File: config.mk
export PLATFORM = asap7
export DESIGN_NAME = psum_accumulator
export DESIGN_NICKNAME = d
export VERILOG_FILES = /design/src/rtl/psum_accumulator.sv
export SDC_FILE = /design/constraint.sdc
export NUM_CORES = 1
export LEC_CHECK = 0
export BUFFER_PORTS_ARGS = -buffer_cell BUFx2_ASAP7_75t_R
export CORE_MARGIN = 1
export CORE_UTILIZATION = 30
export CORNER = BC
export DETAILED_ROUTE_END_ITERATION = 8
export GPL_TIMING_DRIVEN = 0
export SYNTH_ARGS = -nofsm -noshare
export SYNTH_HDL_FRONTEND = slang
export SYNTH_SLANG_ARGS = --single-unit
File: constraint.sdc
# times in ps, capacitances in fF
create_clock -name clk -period 676 [get_ports clk]
set_clock_uncertainty 15 [all_clocks]
set_input_delay 67.6 -clock clk [delete_from_list [all_inputs] [get_ports clk]]
set_output_delay 67.6 -clock clk [all_outputs]
set_load 0.5 [all_outputs]
File: src/rtl/psum_accumulator.sv
// Accumulates a window of signed tile partial sums into a saturating accumulator
// and holds the result until the consumer takes it.
module psum_accumulator #(
    parameter int PSUM_W = 22,
    parameter int ACC_W  = 32,
    parameter int CNT_W  = 5
) (
    input  logic              clk,
    input  logic              rst_n,
    input  logic              psum_valid,
    input  logic [PSUM_W-1:0] psum,
    input  logic [CNT_W-1:0]  num_tiles,
    output logic              acc_valid,
    input  logic              acc_ready,
    output logic [ACC_W-1:0]  acc_out,
    output logic              acc_sat,
    output logic              overrun,
    output logic              busy
);

    typedef enum logic [1:0] {IDLE, ACCUM, HOLD} state_t;

    state_t                   state, state_nxt;
    logic signed [ACC_W-1:0]  acc, acc_nxt;
    logic        [CNT_W-1:0]  cnt, cnt_nxt;
    logic        [CNT_W-1:0]  tgt, tgt_nxt;
    logic                     sat_nxt;
    logic                     ovr_nxt;
    logic                     start;
    logic        [CNT_W-1:0]  tgt_start;
    logic signed [ACC_W-1:0]  psum_ext;
    logic signed [ACC_W:0]    sum;

    // Clip a one-bit-wide sum back into the accumulator range.
    function automatic logic signed [ACC_W-1:0] saturate(input logic signed [ACC_W:0] s);
        if (s[ACC_W] != s[ACC_W-1])
            return s[ACC_W] ? {1'b1, {(ACC_W-1){1'b0}}} : {1'b0, {(ACC_W-1){1'b1}}};
        return s[ACC_W-1:0];
    endfunction

    function automatic logic clipped(input logic signed [ACC_W:0] s);
        return s[ACC_W] != s[ACC_W-1];
    endfunction

    assign psum_ext  = {{(ACC_W-PSUM_W){psum[PSUM_W-1]}}, psum};
    assign sum       = {acc[ACC_W-1], acc} + {psum_ext[ACC_W-1], psum_ext};
    assign tgt_start = (num_tiles == '0) ? CNT_W'(1) : num_tiles;

    // A new window opens from IDLE, or from HOLD in the same cycle as the handoff.
    assign start = psum_valid && ((state == IDLE) || (state == HOLD && acc_ready));

    always_comb begin
        state_nxt = state;
        acc_nxt   = acc;
        cnt_nxt   = cnt;
        tgt_nxt   = tgt;
        sat_nxt   = acc_sat;
        ovr_nxt   = overrun;
        unique case (state)
            IDLE: ;
            ACCUM: begin
                if (psum_valid) begin
                    acc_nxt = saturate(sum);
                    sat_nxt = acc_sat | clipped(sum);
                    cnt_nxt = cnt + CNT_W'(1);
                    if (cnt + CNT_W'(1) == tgt)
                        state_nxt = HOLD;
                end
            end
            HOLD: begin
                if (acc_ready) begin
                    state_nxt = IDLE;
                    acc_nxt   = '0;
                end else if (psum_valid) begin
                    ovr_nxt = 1'b1;
                end
            end
            default: state_nxt = IDLE;
        endcase
        if (start) begin
            acc_nxt   = psum_ext;
            cnt_nxt   = CNT_W'(1);
            tgt_nxt   = tgt_start;
            sat_nxt   = 1'b0;
            state_nxt = (tgt_start == CNT_W'(1)) ? HOLD : ACCUM;
        end
    end

    always_ff @(posedge clk) begin
        if (!rst_n) begin
            state   <= IDLE;
            acc     <= '0;
            cnt     <= '0;
            tgt     <= '0;
            acc_sat <= 1'b0;
            overrun <= 1'b0;
        end else begin
            state   <= state_nxt;
            acc     <= acc_nxt;
            cnt     <= cnt_nxt;
            tgt     <= tgt_nxt;
            acc_sat <= sat_nxt;
            overrun <= ovr_nxt;
        end
    end

    assign acc_valid = (state == HOLD);
    assign busy      = (state != IDLE);
    assign acc_out   = acc;

endmodule
==> out/results.ini, run 1 <==
[min_path]
hold_class=input pin to register
whs_path_depth=2

[setup_path]
crit_path_max_incr_delay_ps=84
cp.depth=17
critical_path.top_delay_family=compound AO/OA/AOI/OAI gates
worst_path_most_repeated_cell=AO21x1
cp.buffers_inverters=1
startpoint_type=register
worstPathCellList=XNOR2x1, AND2x2, AO32x1, AOI22x1, OA31x2, AO221x1, AND3x1, OA21x2, AO21x1, FAx1, NAND2x1, NOR2x1, OR2x2, BUFx2, AO21x1, OR4x1, OA211x2
worst_path_max_delay_cell=FAx1
cp_data_arrival_time_ps=575
reg2reg_depth=17
critPathKind=register to register
end_kind=register
critical_path.max_fanout=10
required_ps=707

[detailed_routing]
wirelength_mm=1.91
drtIter0Drc=139
drc=0
viasPerCell=7.52
wl_m4_um=170
wl_m3_um=879
drt.antenna.violating_nets=0
wire_per_inst_um=2.37
drt_pass1_iterations=4
drt-m2-wl_um=812
vias=6063

[power_and_ir_drop]
pwr-share-seq=0.268
p_switching_w=0.000187
p_int_w=0.000296
power.share.switching=0.388
p_comb_frac=0.559
clock_power_share=0.173
leakage_nw=53.1
ir_drop_v=0.00186
pwr_density_cell_nw_per_um2=5920

[clock_tree]
cts_setup_buffers=0
htreeDepth=2
cts.sinks=46
cts_buffer_depth=2
cts_resized=0
cts_buffers=5
tritoncts=built
clkTransAtPathRegs_ps=24
root_buffer=BUFx4
clk_latency_ps=47
postCtsHoldBufs=0

[placed_design]
place_congestion=0.587
dpl-instance-area_um2=80.2
detailed_place_hpwl_mm=1.48
io_buffers=64

[synthesis]
ys_ff_latch=46
synth_area_leaders=DFFHQNx1, XNOR2x2, OA211x2
syn_avg_cell_area_um2=0.117
yosysTopAreaCell=DFFHQNx1
netlist.area_leader.share=0.186
syn_inst=620
seq_area_frac_synth=0.186
syn_area_um2=72.2
synthDistinctLibCells=45
yosys_warnings=1
synthesis.nets=653

[grt]
grt_pass1_wl_mm=2.89
grtUsageTotal=0.0749
grt_pass1_vias=5392
grt_overflow=0
grt_max_degree=17

[run_status]
outcome=completed

[flow_run]
cap_viol_max_count=0

[sta]
fin_crit_ps=544
worstMarginPinSlew_ps=106
slew_violations=0
setup_viol=0
rsz0062_at_grt=false
slew-limit-headroom=0.668
fmax_mhz=1840
fin_setup_tns_ps=0
fin_crit_sh=0.805
hold_viol_final=0

[die]
die_h_um=17.5
pin_count=67
initial_core_util=0.304
dieArea_um2=307
row_count=57
core_area_um2=238
die_w_um=17.5

[finish]
num-nets-final=724
seq_area_um2=13.4
drive_gt1_frac=0.460
multi_input_area_um2=52.7
area_growth_pct=13.0
antenna_cells=0
stdcell_area_um2=81.6
fill_cells=1203

[power by group through the flow]
stage | clock [W] | combinational, W | sequential, W
after floorplan | 0 | 0.000226 | 0.000132
after global placement | 0 | 0.000269 | 0.000134
after detailed placement | 0 | 0.000270 | 0.000134
after CTS | 0.0000846 | 0.000270 | 0.000130
after global routing | 0.0000878 | 0.000283 | 0.000131
final | 0.0000835 | 0.000270 | 0.000130
[Yosys cell counts]
| master | instances |
|---|---|
| BUFx3 | 1 |
| AO31x2 | 4 |
| AND5x1 | 2 |
| NOR2x1 | 10 |
| BUFx2 | 30 |
| OR4x1 | 10 |
| AND3x1 | 37 |
| DFFHQNx1 | 46 |
| INVx2 | 7 |
| INVx5 | 1 |
| AO221x1 | 19 |
| AND3x2 | 1 |
| AOI21x1 | 12 |
| AOI22x1 | 3 |
| OR5x1 | 5 |
| AO32x1 | 9 |
| AO211x2 | 2 |
| INVx3 | 2 |
| AO22x1 | 10 |
| OA222x2 | 1 |
| BUFx5 | 1 |
| OA211x2 | 38 |
| AO21x1 | 50 |
| XOR2x2 | 12 |
| XNOR2x1 | 6 |
| FAx1 | 2 |
| OR2x2 | 9 |
| NAND3x1 | 4 |
| OR3x1 | 16 |
| AO22x2 | 1 |
| OA21x2 | 37 |
| AND2x2 | 47 |
| XNOR2x2 | 40 |
| MAJx2 | 3 |
| BUFx4f | 3 |
| AND4x1 | 17 |
| OAI21x1 | 16 |
| OA22x2 | 3 |
| INVx1 | 62 |
| NAND2x1 | 34 |
| NOR3x1 | 2 |
| OA31x2 | 2 |
| AO222x2 | 1 |
| OAI22x1 | 1 |
| AOI211x1 | 1 |
[layout make-up]
cell class	count	area share
buffer	35	0.0336
sequential	46	0.164
clock buffer	6	0.0116
tap	114	0.0407
clock inverter	2	0.00518
inverter	72	0.0413
timing repair buffer	64	0.0572
multi-input combinational	467	0.646
[per-layer routing]
metal | global-route usage | part of all wire
M6 | 0 | 0.00052
M5 | 0.0150 | 0.022
M3 | 0.143 | 0.46
M2 | 0.184 | 0.43
M4 | 0.0231 | 0.089
M7 | 0 | 0.00052
[placed cells by master, fill, tap and decap left out, types with 4 or more instances in the layout]
cell and instances:
AND2x2 47, AND3x1 37, AND4x1 17, AO21x1 50, AO221x1 19, AO22x1 10, AO31x2 4, AO32x1 9
AOI21x1 12, BUFx2 94, BUFx4 5, DFFHQNx1 46, INVx1 62, INVx2 7, NAND2x1 34, NAND3x1 4
NOR2x1 10, OA211x2 38, OA21x2 37, OAI21x1 16, OR2x2 9, OR3x1 16, OR4x1 10, OR5x1 5
XNOR2x1 6, XNOR2x2 40, XOR2x2 12
[sequential cells by signal, indices dropped and copies added (netlist names)]
| register | cells |
|---|---|
| acc_out | 32 |
| acc_sat | 1 |
| cnt | 5 |
| overrun | 1 |
| state | 2 |
| tgt | 5 |
[through the flow]
step	cells	power (W)	utilization	hold WS, ps	worst slack, ps
2_1_floorplan	620	0.000358	-	36.3	167
3_3_place_gp	798	0.000403	0.338	38.0	107
3_5_place_dp	798	0.000403	0.338	38.4	105
4_1_cts	806	0.000485	0.343	23.8	136
5_1_grt	806	0.000501	0.343	22.6	114
6_report	806	0.000483	0.343	25.6	132
[path summary, 6_finish.rpt]
path / from / to / slack [ps]
worst min register to register: cnt[3] / cnt[3] / 39
worst min-delay path: num_tiles[2] / tgt[2] / 26
worst max-delay path: acc_out[13] / acc_out[20] / 132
worst max register to register: acc_out[13] / acc_out[20] / 132
[logic make-up (layout without fill, tap and decap cells)]
logic type               count (synthesis)  count (layout)  share of synthesized area
AND/OR/NAND/NOR                        194             194                      0.249
flip-flops                              46              46                      0.186
adder cells (fa/ha/maj)                  5               5                     0.0111
AO/OA/AOI/OAI                          210             210                      0.339
buffers and inverters                  107             179                     0.0846
XOR/XNOR                                58              58                      0.130
Note: power is estimated with default switching activity, not from simulation.
==> inputs of run 2 (changes only) <==
- clock period: 676 -> 470 ps (I/O delays scaled with it)
==> out/results.ini, run 2 (same netlist as run 1, synthesis figures left out) <==
[clock_tree]
root_buffer=BUFx4
cts.sinks=46
cts_buffers=5
clkTransAtPathRegs_ps=23
postCtsHoldBufs=0
clk_latency_ps=47
htreeDepth=2
cts_buffer_depth=2
tritoncts=built

[setup_path]
worstPathCellList=XNOR2x2, AND4x1, AND3x1, AOI22x1, OA31x2, AO221x2, AND3x1, OA21x2, AO21x1, FAx1, BUFx3, BUFx3, XNOR2x2, NOR2x2, BUFx6f, BUFx5, OA21x2, OA211x2
end_kind=register
cp.buffers_inverters=4
cp_data_arrival_time_ps=481
required_ps=494
critical_path.top_delay_family=compound AO/OA/AOI/OAI gates
crit_path_max_incr_delay_ps=49
critical_path.max_fanout=10
critPathKind=register to register
startpoint_type=register
worst_path_max_delay_cell=DFFHQNx2

[grt]
grtUsageTotal=0.0745
grt_pass1_vias=5510
grt_pass1_wl_mm=2.89
grt_max_degree=16
grt_overflow=0

[detailed_routing]
vias=6194
drt.antenna.violating_nets=0
drtIter0Drc=164
drc=0
drt_pass1_iterations=4
wire_per_inst_um=2.30
drt-m2-wl_um=762
wl_m3_um=868
viasPerCell=7.54
wl_m4_um=201
wirelength_mm=1.89

[finish]
area_growth_pct=14.7
drive_gt1_frac=0.482
num-nets-final=739
stdcell_count=821
mostFrequentLayoutCells=BUFx2, INVx1, AO21x1
largest_reg_flops=32
final_util=0.349
antenna_cells=0
final_common_cell=BUFx2

[sta]
hold_viol_final=0
rsz0062_at_grt=false
worstMarginPinSlew_ps=79.6
fin_crit_sh=0.972
slew-limit-headroom=0.751
fin_setup_tns_ps=0
fin_crit_ps=457
fmax_mhz=2190
layout_setup_ws_ps=13.0
setup_viol=0
slew_violations=0

[placed_design]
place_ws_ps=-69.7
detailed_place_hpwl_mm=1.47
io_buffers=64
placed_cells=798
place_congestion=0.578

[die]
row_count=57
pin_count=67
die_h_um=17.5
dieArea_um2=307
core_area_um2=238
initial_core_util=0.304
die_w_um=17.5

[flow_run]
cap_viol_max_count=0

[power_and_ir_drop]
pwr_density_cell_nw_per_um2=8390
leakage_nw=54.8
ir_drop_v=0.00248

[min_path]
hold_class=input pin to register

[run_status]
outcome=completed

-- run 2: cell count changes in the layout (fill, tap and decap cells not counted), moves of 3 or more --
cell	change
BUFx3	+15
BUFx2	-3
BUFx6f	+3
DFFHQNx1	-3
DFFHQNx2	+3
-- run 2: area by class of cell --
class,instances,area [µm²]
plain buffers,35,2.96
flip-flops and latches,46,13.5
well taps,114,3.32
fillers,1203,155
clock buffers,6,0.744
repair buffers,79,5.98
inverters,72,3.38
clock inverters,2,0.190
multi-input cells,467,52.8
-- run 2: what timing repair did --
item                       4_1_cts  5_1_grt
pin swaps                        1        4
cloned                           0        0
resized for setup                1        5
hold endpoints to repair         0        0
setup endpoints to repair       29       26
setup buffers                    4       11
-- run 2: metrics by stage --
| step | area [µm²] | hold WS [ps] | total power (W) |
|---|---|---|---|
| after floorplan | 72.5 | 36.3 | 0.000520 |
| after global placement | 80.5 | 37.8 | 0.000584 |
| after detailed placement | 80.5 | 38.5 | 0.000584 |
| after CTS | 81.8 | 3.48 | 0.000690 |
| after global routing | 82.9 | 2.64 | 0.000721 |
| final | 82.9 | 4.81 | 0.000696 |
-- run 2: path summary, 6_finish.rpt --
| check | slack (ps) | from | depth (start not counted) | to |
|---|---|---|---|---|
| setup / recovery | 13 | acc_out[12] | 18 | acc_out[23] |
| hold / removal | 5 | num_tiles[2] | 2 | tgt[2] |
| setup reg to reg | 13 | acc_out[12] | 18 | acc_out[23] |
| hold reg to reg | 39 | cnt[3] | 2 | cnt[3] |
-- run 2: power breakdown --
| part | internal (W) | total (W) | leakage (nW) | switching (W) |
|---|---|---|---|---|
| Combinational | 0.000211 | 0.000406 | 46.5 | 0.000195 |
| Clock | 0.0000434 | 0.000104 | 0.756 | 0.0000610 |
| Sequential | 0.000170 | 0.000185 | 7.55 | 0.0000153 |
| Total | 0.000424 | 0.000696 | 54.8 | 0.000272 |
-- run 2: metal layers --
layer  up-vias  share of wire  GRT usage
M1        2385              -          -
M2        3415           0.40      0.181
M3         357           0.46      0.142
M4          37           0.11     0.0236
M5           0          0.028     0.0174
M6           0              0          0
M7           -              0          0
==> inputs of run 3 (changes only) <==
- BUFFER_PORTS_ARGS: -buffer_cell BUFx2_ASAP7_75t_R -> not set
- CORE_UTILIZATION: 30 -> 58
- DONT_BUFFER_PORTS: not set -> 1
- PLACE_DENSITY: not set -> 0.79
==> out/results.ini, run 3 (same netlist as run 1, synthesis figures left out) <==
[run_status]
outcome=completed

[grt]
grt_max_degree=17
grt_pass1_vias=5429
grtUsageTotal=0.118
grt_pass1_wl_mm=2.68
grt_overflow=0

[sta]
setup_viol=0
slew_violations=0
fmax_mhz=2180
slew-limit-headroom=0.763
rsz0062_at_grt=false
layout_setup_ws_ps=11.7
fin_setup_tns_ps=0
worstMarginPinSlew_ps=75.8
hold_viol_final=0
fin_crit_ps=458
fin_crit_sh=0.975
holdWs_ps=1.03

[power_and_ir_drop]
ir_drop_v=0.00425
power_w=0.000684
pwr_density_cell_nw_per_um2=8800
leakage_nw=52.3

[detailed_routing]
wire_per_inst_um=2.35
wirelength_mm=1.71
viasPerCell=8.14
drt-m2-wl_um=601
drtIter0Drc=160
drt.antenna.violating_nets=0
drt_pass1_iterations=5
wl_m3_um=857
wl_m4_um=183
drc=0
vias=5933

[setup_path]
r2r_slack_ps=12
worst_path_max_delay_cell=DFFHQNx2
cp.buffers_inverters=4
startpoint_type=register
cp_data_arrival_time_ps=483
crit_path_max_incr_delay_ps=55
end_kind=register
critical_path.max_fanout=10
required_ps=495
critPathKind=register to register
r2r_end=acc_out[11]
reg2reg_depth=18
rr_startpoint=acc_out[1]
critical_path.top_delay_family=compound AO/OA/AOI/OAI gates
worstPathCellList=OA211x2, OR4x1, AND3x2, OA31x2, AO221x2, AND3x1, OA21x2, AO21x1, FAx1, BUFx3, BUFx3, XNOR2x2, NOR2x2, BUFx6f, BUFx4f, AND3x1, AO21x1, OA21x2

[placed_design]
io_buffers=0
detailed_place_hpwl_mm=1.30
place_ws_ps=-52.0
dpl-instance-area_um2=74.9
place_congestion=0.593

[die]
row_count=41
pin_count=67
dieArea_um2=173
die_h_um=13.2
core_area_um2=123
die_w_um=13.2
initial_core_util=0.587

[min_path]
hold_path_end=acc_out[8]
hold_class=input pin to register
whs_path_depth=2
hp-start=psum[8]

[finish]
final_common_cell=INVx1
drive_gt1_frac=0.434
mostFrequentLayoutCells=INVx1, AO21x1, AND2x2
area_growth_pct=7.69
fill_cells=676
antenna_cells=0
stdcell_area_um2=77.8
num-nets-final=679
largest_reg_flops=32

[clock_tree]
tritoncts=built
htreeDepth=2
root_buffer=BUFx4
clk_latency_ps=47
cts_buffers=5
cts.sinks=46
clkTransAtPathRegs_ps=23
cts_buffer_depth=2

[flow_run]
cap_viol_max_count=0

-- run 3: timing repair --
action / CTS / global route
gates cloned: 0 / 0
setup buffers: 2 / 10
hold buffers: 7 / 0
gates resized for setup: 0 / 6
endpoints found under the setup margin: 29 / 26
pin swaps: 1 / 4
hold endpoints to repair: 7 / 0
-- run 3: metrics by stage --
| stage | std cells | util |
|---|---|---|
| 6_report | 729 | 0.632 |
| 3_5_place_dp | 702 | 0.608 |
| 4_1_cts | 719 | 0.623 |
| 2_1_floorplan | 620 | - |
| 5_1_grt | 729 | 0.632 |
| 3_3_place_gp | 702 | 0.608 |
-- run 3: layer usage --
| layer | vias to the layer above | track usage | share of wire |
|---|---|---|---|
| M6 | 0 | 0 | 0 |
| M3 | 414 | 0.248 | 0.50 |
| M2 | 3184 | 0.253 | 0.35 |
| M7 | - | 0 | 0 |
| M5 | 0 | 0.0339 | 0.040 |
| M1 | 2265 | - | - |
| M4 | 70 | 0.0368 | 0.11 |
-- run 3: cell type report --
cell class	instances	area [µm²]	area share
flip-flops and latches	46	13.5	0.173
clock inverters	2	0.219	0.00281
inverters	72	3.37	0.0433
repair buffers	19	1.62	0.0208
plain buffers	35	2.96	0.0380
clock buffers	6	0.948	0.0122
well taps	82	2.39	0.0307
multi-input cells	467	52.8	0.679
-- run 3: worst max path at each step --
stage / to / cells after the start / startpoint / slack (ps)
finish: acc_out[11] / 18 / acc_out[1] / 12
global placement: acc_out[20] / 17 / acc_out[13] / -50
CTS: acc_out[11] / 18 / acc_out[1] / 2
global route: acc_out[11] / 18 / acc_out[1] / 2
detailed placement: acc_out[25] / 17 / acc_out[13] / -52
floorplan: acc_out[20] / 17 / acc_out[13] / -15
-- run 3: report_power, final --
part / total (W) / switching (W) / internal, W
combinational: 0.000378 / 0.000182 / 0.000195
sequential: 0.000186 / 0.0000160 / 0.000170
clock: 0.000120 / 0.0000625 / 0.0000579
